<file path="src/rtl/audio_filter_sequencer.sv">
// Frame sequencer between a stereo codec handshake and one shared moving-average filter.
// Each frame: pop from codec, run left then right through the filter, push result back.
module audio_filter_sequencer #(
   parameter int WIDTH   = 24,
   parameter int TIMEOUT = 4096,
   parameter int CNT_W   = 16
) (
   input  logic             clk,
   input  logic             reset,
   input  logic             read_ready,
   input  logic [WIDTH-1:0] readdata_left,
   input  logic [WIDTH-1:0] readdata_right,
   output logic             read,
   input  logic             write_ready,
   output logic [WIDTH-1:0] writedata_left,
   output logic [WIDTH-1:0] writedata_right,
   output logic             write,
   input  logic             bypass,
   output logic             filt_en,
   output logic             filt_sel,
   output logic [WIDTH-1:0] filt_in,
   input  logic [WIDTH-1:0] filt_out,
   output logic [CNT_W-1:0] frames_done,
   output logic [CNT_W-1:0] drop_count,
   output logic             busy
);

   localparam logic [1:0] IDLE    = 2'd0;
   localparam logic [1:0] FILT_L  = 2'd1;
   localparam logic [1:0] FILT_R  = 2'd2;
   localparam logic [1:0] WAIT_WR = 2'd3;

   localparam int              TW       = (TIMEOUT > 2) ? $clog2(TIMEOUT) : 1;
   localparam logic [TW-1:0]   TMO_LAST = TW'(TIMEOUT - 1);

   logic [1:0]       state_q, state_d;
   logic [WIDTH-1:0] in_l_q, in_l_d;
   logic [WIDTH-1:0] in_r_q, in_r_d;
   logic             byp_q, byp_d;
   logic [WIDTH-1:0] wr_l_q, wr_l_d;
   logic [WIDTH-1:0] wr_r_q, wr_r_d;
   logic [TW-1:0]    tmo_q, tmo_d;
   logic [CNT_W-1:0] frames_q, frames_d;
   logic [CNT_W-1:0] drops_q, drops_d;

   always_comb begin
      state_d  = state_q;
      in_l_d   = in_l_q;
      in_r_d   = in_r_q;
      byp_d    = byp_q;
      wr_l_d   = wr_l_q;
      wr_r_d   = wr_r_q;
      tmo_d    = tmo_q;
      frames_d = frames_q;
      drops_d  = drops_q;
      read     = 1'b0;
      write    = 1'b0;
      filt_en  = 1'b0;
      filt_sel = 1'b0;
      filt_in  = '0;

      case (state_q)
         IDLE: begin
            if (read_ready) begin
               read    = 1'b1;
               in_l_d  = readdata_left;
               in_r_d  = readdata_right;
               byp_d   = bypass;
               state_d = FILT_L;
            end
         end
         FILT_L: begin
            filt_in = in_l_q;
            filt_en = ~byp_q;
            wr_l_d  = byp_q ? in_l_q : filt_out;
            state_d = FILT_R;
         end
         FILT_R: begin
            filt_sel = 1'b1;
            filt_in  = in_r_q;
            filt_en  = ~byp_q;
            wr_r_d   = byp_q ? in_r_q : filt_out;
            tmo_d    = '0;
            state_d  = WAIT_WR;
         end
         default: begin
            // A write in the final timeout cycle still wins over the drop.
            if (write_ready) begin
               write    = 1'b1;
               frames_d = frames_q + CNT_W'(1);
               state_d  = IDLE;
            end else if (tmo_q == TMO_LAST) begin
               if (drops_q != '1) drops_d = drops_q + CNT_W'(1);
               state_d = IDLE;
            end else begin
               tmo_d = tmo_q + TW'(1);
            end
         end
      endcase

      // Handshake strobes are suppressed while reset is held so a frame is abandoned cleanly.
      if (reset) begin
         read     = 1'b0;
         write    = 1'b0;
         filt_en  = 1'b0;
         filt_sel = 1'b0;
         filt_in  = '0;
      end
   end

   always_ff @(posedge clk) begin
      if (reset) begin
         state_q  <= IDLE;
         in_l_q   <= '0;
         in_r_q   <= '0;
         byp_q    <= 1'b0;
         wr_l_q   <= '0;
         wr_r_q   <= '0;
         tmo_q    <= '0;
         frames_q <= '0;
         drops_q  <= '0;
      end else begin
         state_q  <= state_d;
         in_l_q   <= in_l_d;
         in_r_q   <= in_r_d;
         byp_q    <= byp_d;
         wr_l_q   <= wr_l_d;
         wr_r_q   <= wr_r_d;
         tmo_q    <= tmo_d;
         frames_q <= frames_d;
         drops_q  <= drops_d;
      end
   end

   assign writedata_left  = wr_l_q;
   assign writedata_right = wr_r_q;
   assign frames_done     = frames_q;
   assign drop_count      = drops_q;
   assign busy            = (state_q != IDLE) && !reset;

endmodule

</file>
<file path="config.mk">
export PLATFORM = ihp-sg13g2
export DESIGN_NAME = audio_filter_sequencer
export DESIGN_NICKNAME = d
export VERILOG_FILES = /design/src/rtl/audio_filter_sequencer.sv
export SDC_FILE = /design/constraint.sdc
export NUM_CORES = 1
export LEC_CHECK = 0
export ABC_AREA = 0
export BUFFER_PORTS_ARGS = -buffer_cell sg13g2_buf_2
export CORE_AREA = 18 18 192 229
export CTS_BUF_LIST = sg13g2_buf_8 sg13g2_buf_16
export DETAILED_ROUTE_END_ITERATION = 8
export DIE_AREA = 0 0 210 247
export PLACE_DENSITY_LB_ADDON = 0.1
export SYNTH_ARGS = -nofsm -noshare
export SYNTH_HDL_FRONTEND = slang
export SYNTH_SLANG_ARGS = --single-unit
</file>
<file path="constraint.sdc">
create_clock -name clk -period 3.25 [get_ports clk]
set_input_delay 0.975 -clock clk [delete_from_list [all_inputs] [get_ports clk]]
set_output_delay 0.975 -clock clk [all_outputs]
set_load 0.01 [all_outputs]
</file>
==> impl_metrics.csv, run 1 <==
group,metric,value,unit
status,status,"complete, but fails checks",
status,violations,"max-fanout violations",
synth,syn_area,12500,um2
global_routing,grt_pass1_vias,6603,
synth,yosysTopAreaCellShare,0.562,
floorplan,ios,186,
worst_setup_path,worstSetupEndpoint,"filt_in[22]",
sta,worst_pin_slew,0.510,ns
floorplan,die_w,210,um
worst_setup_path,startpoint_type,"input pin",
routing,drt-metal2-wl,16500,um
finish,fin_nets,1234,
global_routing,grt_first_pass_wirelength,46400,um
routing,ant_nets,0,
worst_setup_path,critPathArrivalTime,2.03,ns
floorplan,die_area,51900,um2
sta,timing.final.ws_setup,0.245,ns
clock_network,cts_hold_buf,0,
clock_network,clock_latency,0.37,ns
sta,drv_fanout,1,
sta,slew_viol_final,0,
global_routing,antenna_found_initial,0,
clock_network,cts_tree,"done",
worst_setup_path,reg2reg_to,"writedata_left[8]",
worst_setup_path,crit_type,"input pin to primary output",
worst_setup_path,r2r-start,"state_q[0]",
synth,synthCells,766,
sta,clock.fmax,333,MHz
floorplan,die_h,247,um
sta,slew_headroom,0.797,
sta,fin_setup_tns,0,ns
placed_design,dp_hpwl,24100,um
clock_network,cts_sinks,143,
routing,first_pass_iters,4,
routing,viasPerCell,5.29,
worst_setup_path,critPathLaunch,"reset",
synth,synth_area_leaders,"dfrbpq_1 (56%), a21oi_1 (9.5%), nand2_1 (8.0%)",
worst_setup_path,crit_path_end_kind,"primary output",
sta,hold_viol_final,0,
floorplan,row_count,55,
worst_setup_path,required,2.27,ns
placed_design,place_congestion,0.545,
power_and_ir_drop,p_per_area,300,nW/um2
synth,yosysUniqueCellTypes,28,
sta,finalCriticalPeriod,3.00,ns
floorplan,core,36100,um2
clock_network,root_buffer,"buf_8",
finish,drive_gt1_frac,0.202,
routing,drt-total-wl,30600,um
floorplan,start_util,0.345,
synth,yosysSeqAreaShare,0.562,
finish,fillers,2239,
routing,drt-wirelength-per-cell,26.2,um
sta,fin_crit_sh,0.924,
clock_network,htree_levels,5,
global_routing,grt_usage,0.0793,
worst_setup_path,rr_worst_depth,7,
sta,rsz0062_at_grt,"no",
placed_design,pre_cts_slack,0.197,ns
clock_network,clockBufferDepth,3,
clock_network,path_clk_slew,0.03,ns
clock_network,postCtsSetupBuffers,0,
finish,areaGrowthSynthToFinish,35.0,%
placed_design,portBuffers,185,
sta,worst_clock_skew,0.00598,ns
clock_network,cts_resized,0,
synth,synth_commonest_cells,"dfrbpq_1 (143), nand2_1 (138), a21oi_1 (131)",
routing,wl_metal4,525,um
finish,antennaDiodeCount,0,
global_routing,grt_max_degree,17,
synth,synth.ff_latch_count,143,
synth,ys_warn_count,1,
worst_setup_path,worstPathMaxFanout,8,
min_path,hp-class,"flip-flop to flip-flop",
synth,synthFlopType,"dfrbpq_1",
power_and_ir_drop,irDropWorstVdd,0.00307,V
job,maxCapViolCount,0,
synth,yosysTopAreaCell,"dfrbpq_1",
sta,setup_viol,0,
clock_network,numCtsBuffers,49,
power_and_ir_drop,p_leak,1.28,uW
global_routing,gr-total-overflow,0,
routing,drt_iter0_markers,251,
synth,synth.most_common_cell,"dfrbpq_1",
worst_setup_path,rrSetupSlack,1.65,ns
floorplan,taps,0,
synth,syn_area_per_cell,16.3,um2
routing,wl_metal3,13600,um
routing,vias,6192,
routing,drcViolationCount,0,
-- area by class of cell --
type / instances / area, um2 / area share
multi-input combinational: 534 / 4860 / 0.289
sequential: 143 / 7010 / 0.416
clock inverter: 15 / 81.6 / 0.00485
timing repair buffer: 253 / 2170 / 0.129
inverter: 33 / 180 / 0.0107
tie: 143 / 1040 / 0.0616
clock buffer: 49 / 1500 / 0.0893
-- power breakdown --
group | total [uW] | internal (uW) | switching (uW)
Sequential | 2580 | 2530 | 54.4
Clock | 2110 | 1470 | 641
Combinational | 365 | 133 | 233
Total | 5060 | 4130 | 928
-- state kept, by name, indices dropped and copies added, names as in the netlist --
signal	count
in_l_q	24
byp_q	1
drop_count	16
writedata_left	24
frames_done	16
writedata_right	24
in_r_q	24
tmo_q	12
state_q	2
-- cells in the final DEF (no fill, tap or decap) --
| cell | n |
|---|---|
| nand2b_1 | 2 |
| buf_2 | 185 |
| nor3_1 | 13 |
| nand3_1 | 16 |
| nand3b_1 | 3 |
| nor4_2 | 1 |
| and4_1 | 5 |
| a21oi_1 | 131 |
| xnor2_1 | 14 |
| nor2b_1 | 28 |
| tiehi | 143 |
| nand2_1 | 138 |
| mux2_1 | 3 |
| inv_1 | 48 |
| or4_1 | 1 |
| xor2_1 | 20 |
| or2_1 | 1 |
| and3_1 | 2 |
| or3_1 | 1 |
| nor2_1 | 51 |
| buf_8 | 33 |
| nand4_1 | 16 |
| nor3_2 | 1 |
| a22oi_1 | 24 |
| and2_1 | 10 |
| buf_16 | 16 |
| dfrbpq_1 | 143 |
| o21ai_1 | 51 |
| buf_1 | 68 |
| nor4_1 | 2 |
-- worst min-delay path by stage --
| stage | start | to | slack, ns | cells past startpoint |
|---|---|---|---|---|
| 2_1_floorplan | tmo_q[3] | tmo_q[3] | 0.26 | 2 |
| 3_3_place_gp | writedata_right[19] | writedata_right[19] | 0.27 | 2 |
| 3_5_place_dp | writedata_right[17] | writedata_right[17] | 0.28 | 2 |
| 4_1_cts | writedata_right[20] | writedata_right[20] | 0.29 | 2 |
| 5_1_grt | writedata_right[22] | writedata_right[22] | 0.30 | 2 |
| 6_report | tmo_q[3] | tmo_q[3] | 0.28 | 2 |
-- per-layer routing --
metal	track usage	share of wire
Metal5	0	0
Metal4	0.000595	0.017
Metal3	0.126	0.44
Metal2	0.199	0.54
-- metrics by stage --
stage	area [um2]	util	hold WS (ns)	power (uW)	std cells
final	16800	0.466	0.282	5060	1170
after global routing	16800	0.466	0.297	5240	1170
after CTS	16800	0.466	0.286	5100	1170
after detailed placement	15300	0.422	0.276	2970	1106
after global placement	15300	0.422	0.274	2970	1106
after floorplan	13500	-	0.265	2780	908
-- cells by family after synthesis --
logic type	synth area share
muxes	0.00436
other	0.000582
buffers and inverters	0.0480
xor gates and xnor gates	0.0396
DFF	0.562
and+or+nand+nor	0.193
AOI/OAI and AO/OA	0.153
-- worst max-delay path, cell delays in order --
cell	delay, ns
buf_2	0.08
inv_1	0.11
nand2_1	0.09
inv_1	0.26
buf_1	0.27
a22oi_1	0.12
inv_1	0.04
buf_2	0.08
Power figures use the tool's default switching activity.
==> run 2, diff against run 1 <==
- CORE_AREA: 18 18 192 229 -> 18 18 181 216
- CTS_BUF_LIST: sg13g2_buf_8 sg13g2_buf_16 -> sg13g2_buf_8
- DIE_AREA: 0 0 210 247 -> 0 0 199 234
==> impl_metrics.csv, run 2 (same netlist as run 1, synthesis figures left out) <==
group,metric,value,unit
floorplan,die_h,234,um
finish,drive_gt1_frac,0.203,
global_routing,grt_first_pass_wirelength,44800,um
routing,ant_nets,0,
routing,drt_iter0_markers,315,
power_and_ir_drop,irDropWorstVdd,0.00712,V
clock_network,clock_latency,0.30,ns
routing,wl_metal4,407,um
worst_setup_path,required,2.27,ns
power_and_ir_drop,switchingPower,846,uW
min_path,holdPathEnd,"writedata_right[14]",
global_routing,gr-total-overflow,0,
power_and_ir_drop,p_per_area,281,nW/um2
global_routing,antenna_found_initial,0,
routing,drt-wirelength-per-cell,25.0,um
worst_setup_path,crit_type,"input pin to primary output",
clock_network,htree_levels,5,
floorplan,core,32000,um2
power_and_ir_drop,p_comb_frac,0.077,
clock_network,root_buffer,"buf_8",
power_and_ir_drop,swShare,0.183,
sta,slew_viol_final,0,
sta,rsz0062_at_grt,"no",
min_path,hold_depth,2,
routing,viasPerCell,5.20,
routing,drt-total-wl,29200,um
floorplan,die_area,46600,um2
worst_setup_path,rrSetupSlack,1.45,ns
finish,fin_util,0.515,
routing,drcViolationCount,0,
finish,antennaDiodeCount,0,
floorplan,start_util,0.390,
status,status,"complete, but fails checks",
clock_network,postCtsSetupBuffers,0,
finish,mostFrequentLayoutCells,"buf_2 (186), dfrbpq_1 (143), tiehi (143), nand2_1 (138), a21oi_1 (131)",
min_path,worstHoldStart,"writedata_right[14]",
clock_network,path_clk_slew,0.02,ns
global_routing,grt_max_degree,17,
placed_design,place_congestion,0.540,
routing,first_pass_iters,4,
clock_network,cts_tree,"done",
worst_setup_path,rr_worst_depth,9,
sta,worst_clock_skew,0.00485,ns
sta,fin_setup_tns,0,ns
sta,hold_viol_final,0,
finish,mostFrequentLayoutCell,"buf_2",
routing,vias,6069,
placed_design,portBuffers,185,
floorplan,die_w,199,um
placed_design,dp.cells,1103,
power_and_ir_drop,clkPwrFrac,0.364,
worst_setup_path,r2r-start,"state_q[1]",
sta,setup_viol,0,
worst_setup_path,worstPathMaxFanout,8,
clock_network,clockBufferDepth,3,
global_routing,grt_pass1_vias,6528,
status,violations,"max-fanout violations",
finish,areaGrowthSynthToFinish,32.1,%
sta,clock.fmax,339,MHz
worst_setup_path,critPathArrivalTime,1.97,ns
routing,drt-metal2-wl,16200,um
worst_setup_path,reg2reg_to,"in_l_q[10]",
min_path,hp-class,"flip-flop to flip-flop",
worst_setup_path,critPathLaunch,"reset",
finish,instances_no_fill,1167,
worst_setup_path,startpoint_type,"input pin",
sta,drv_fanout,1,
routing,wl_metal3,12500,um
power_and_ir_drop,pwr-share-seq,0.559,
floorplan,ios,186,
job,maxCapViolCount,0,
floorplan,row_count,52,
clock_network,numCtsBuffers,49,
finish,fin_nets,1231,
sta,worst_pin_slew,0.453,ns
floorplan,taps,0,
power_and_ir_drop,intPower,3780,uW
clock_network,cts_resized,0,
sta,slew_headroom,0.819,
clock_network,cts_sinks,143,
power_and_ir_drop,p_leak,1.03,uW
clock_network,cts_hold_buf,0,
sta,finalCriticalPeriod,2.95,ns
worst_setup_path,crit_path_end_kind,"primary output",
placed_design,dp_hpwl,23400,um
global_routing,grt_usage,0.0851,
sta,fin_crit_sh,0.906,
-- run 2: cell types whose count changed in the layout (fill, tap and decap cells not counted), sizes merged --
| cell | change |
|---|---|
| buf | -3 |
-- run 2: critical path: stages --
cell	delay, ns
buf_2	0.08
nor3_1	0.36
buf_1	0.29
a22oi_1	0.11
inv_1	0.06
buf_2	0.09
-- run 2: worst max path at each step --
stage | endpoint
final | filt_in[0]
after global routing | filt_in[0]
after CTS | filt_in[0]
after detailed placement | filt_in[0]
after global placement | filt_in[0]
after floorplan | filt_in[14]
-- run 2: layout make-up --
class                      instances  area (um2)
clock inverter                    15        81.6
sequential                       143        7010
inverter                          33         180
clock buffer                      49        1160
timing repair buffer             250        2150
fill                            1956       15500
multi-input combinational        534        4860
tie                              143        1040
-- run 2: stage by stage --
step / setup slack (ns) / total power [uW] / area, um2 / hold slack, ns
2_1_floorplan: 0.554 / 2780 / 13500 / 0.265
5_1_grt: 0.156 / 4790 / 16500 / 0.297
6_report: 0.304 / 4620 / 16500 / 0.279
3_5_place_dp: 0.285 / 2970 / 15200 / 0.277
4_1_cts: 0.281 / 4660 / 16500 / 0.285
3_3_place_gp: 0.318 / 2960 / 15200 / 0.274
-- run 2: layer usage --
metal   share of wire  track usage
Metal2           0.56        0.217
Metal5              0            0
Metal3           0.43        0.132
Metal4          0.014            0
-- run 2: power by group through the flow --
| stage | clock, uW | sequential (uW) | combinational, uW |
|---|---|---|---|
| 5_1_grt | 1790 | 2590 | 407 |
| 4_1_cts | 1710 | 2590 | 363 |
| 3_3_place_gp | 0 | 2610 | 358 |
| 2_1_floorplan | 0 | 2590 | 193 |
| 3_5_place_dp | 0 | 2600 | 361 |
| 6_report | 1680 | 2580 | 358 |
==> run 3, diff against run 2 <==
- RECOVER_POWER: not set -> 25
- clock period: 3.25 -> 3.4 ns (I/O delays scaled with it)
==> impl_metrics.csv, run 3 (same netlist as run 1, synthesis figures left out) <==
group,metric,value,unit
power_and_ir_drop,irDropWorstVdd,0.00230,V
placed_design,pre_cts_slack,0.330,ns
power_and_ir_drop,clkPwrFrac,0.366,
power_and_ir_drop,pwr-share-seq,0.558,
sta,setup_viol,0,
finish,fillers,1964,
routing,drt_iter0_markers,235,
worst_setup_path,crit_type,"input pin to primary output",
clock_network,postCtsSetupBuffers,0,
sta,clock.fmax,329,MHz
worst_setup_path,startpoint_type,"input pin",
worst_setup_path,reg2reg_to,"in_l_q[9]",
sta,worst_pin_slew,0.458,ns
routing,vias,6209,
floorplan,die_w,199,um
floorplan,row_count,52,
global_routing,gr-total-overflow,0,
sta,fin_crit_sh,0.895,
clock_network,cts_tree,"done",
finish,drive_gt1_frac,0.184,
worst_setup_path,worstPathMaxFanout,8,
routing,drt-wirelength-per-cell,25.3,um
global_routing,grt_usage,0.0856,
status,violations,"max-fanout violations",
sta,worst_clock_skew,0.00575,ns
finish,mostFrequentLayoutCell,"buf_2",
worst_setup_path,required,2.38,ns
floorplan,start_util,0.390,
worst_setup_path,crit_path_end_kind,"primary output",
clock_network,path_clk_slew,0.03,ns
power_and_ir_drop,switchingPower,824,uW
floorplan,ios,186,
worst_setup_path,r2r-start,"state_q[0]",
placed_design,portBuffers,185,
min_path,holdPathEnd,"writedata_right[9]",
worst_setup_path,slowest_stage,"buf_1",
sta,drv_fanout,1,
min_path,hold_depth,2,
clock_network,cts_resized,0,
sta,slew_headroom,0.817,
worst_setup_path,critPathArrivalTime,2.02,ns
floorplan,core,32000,um2
sta,slew_viol_final,0,
global_routing,antenna_found_initial,0,
sta,finalCriticalPeriod,3.04,ns
job,maxCapViolCount,0,
routing,ant_nets,0,
clock_network,clock_latency,0.30,ns
clock_network,cts_sinks,143,
worst_setup_path,worst-path-buf-inv,6,
sta,timing.final.ws_setup,0.358,ns
power_and_ir_drop,p_per_area,270,nW/um2
clock_network,numCtsBuffers,49,
sta,hold_viol_final,0,
sta,fin_setup_tns,0,ns
worst_setup_path,crit_family,"buffers and inverters",
worst_setup_path,rrSetupSlack,1.57,ns
clock_network,cts_hold_buf,0,
global_routing,grt_max_degree,17,
finish,areaGrowthSynthToFinish,31.7,%
power_and_ir_drop,intPower,3610,uW
worst_setup_path,path_cells,"buf_1 > inv_1 > nand2_1 > inv_1 > buf_1 > a22oi_1 > inv_1 > buf_2",
clock_network,clockBufferDepth,3,
power_and_ir_drop,p_comb_frac,0.076,
finish,antennaDiodeCount,0,
clock_network,root_buffer,"buf_8",
min_path,worstHoldStart,"writedata_right[9]",
status,status,"complete, but fails checks",
placed_design,place_congestion,0.536,
floorplan,die_h,234,um
finish,fin_nets,1232,
clock_network,htree_levels,5,
worst_setup_path,rr_worst_depth,9,
power_and_ir_drop,swShare,0.186,
placed_design,dp_hpwl,23400,um
floorplan,taps,0,
min_path,hp-class,"flip-flop to flip-flop",
sta,rsz0062_at_grt,"no",
routing,drcViolationCount,0,
global_routing,grt_first_pass_wirelength,45000,um
routing,viasPerCell,5.32,
worst_setup_path,cpPeakStageDelay,0.24,ns
routing,first_pass_iters,4,
floorplan,die_area,46600,um2
finish,mostFrequentLayoutCells,"buf_2 (165), dfrbpq_1 (143), tiehi (143), nand2_1 (138), a21oi_1 (131)",
global_routing,grt_pass1_vias,6427,
worst_setup_path,path_common_cell,"inv_1",
routing,drt-total-wl,29500,um
power_and_ir_drop,p_leak,1.03,uW
## run 3: cell types whose count changed in the layout (fill, tap and decap cells not counted)
cell    before  now
buf_1       64   86
buf_2      186  165
nor4_1       2    3
nor4_2       1    0
## run 3: power groups by stage
stage | Combinational (uW) | Clock [uW] | Sequential (uW)
after floorplan | 185 | 0 | 2480
after global placement | 344 | 0 | 2490
after detailed placement | 345 | 0 | 2490
after CTS | 347 | 1650 | 2470
after global routing | 387 | 1730 | 2480
final | 338 | 1620 | 2470
## run 3: worst max path at each step
stage                from  cells past startpoint  slack, ns     endpoint
finish              reset                      8       0.36   filt_in[0]
global route        reset                      8       0.17   filt_in[0]
CTS                 reset                      8       0.33   filt_in[0]
detailed placement  reset                      8       0.33   filt_in[0]
global placement    reset                      8       0.39   filt_in[0]
floorplan           reset                      8       0.61  filt_in[14]
## run 3: worst reg2reg max path, stage delays in order (launching register included)
cell and delay [ns]:
dfrbpq_1 0.30, nor2_1 0.13, nand2_1 0.18, buf_1 0.19, buf_1 0.20, buf_1 0.20, buf_1 0.16, buf_1 0.18
nand2_1 0.08, a21oi_1 0.08
## run 3: layer usage
metal,wire length (um),global-route usage,up-vias,share of wire
Metal3,12800,0.133,87,0.43
Metal5,0,0,-,0
Metal1,-,-,3344,-
Metal4,622,0,0,0.021
Metal2,16100,0.218,2778,0.54
## run 3: final cells by class
class	instances	area [um2]	share of cell area
flip-flops and latches	143	7010	0.426
inverters	33	180	0.0109
multi-input cells	534	4850	0.295
repair buffers	251	2120	0.129
tie cells	143	1040	0.0631
clock inverters	15	81.6	0.00497
clock buffers	49	1160	0.0703
## run 3: metrics by stage
stage	power [uW]	std cells	util	cell area, um2	hold WS (ns)
3_5_place_dp	2840	1104	0.477	15200	0.280
6_report	4430	1168	0.514	16400	0.281
5_1_grt	4590	1168	0.514	16400	0.292
3_3_place_gp	2840	1104	0.477	15200	0.272
2_1_floorplan	2660	908	-	13500	0.265
4_1_cts	4470	1168	0.515	16500	0.288
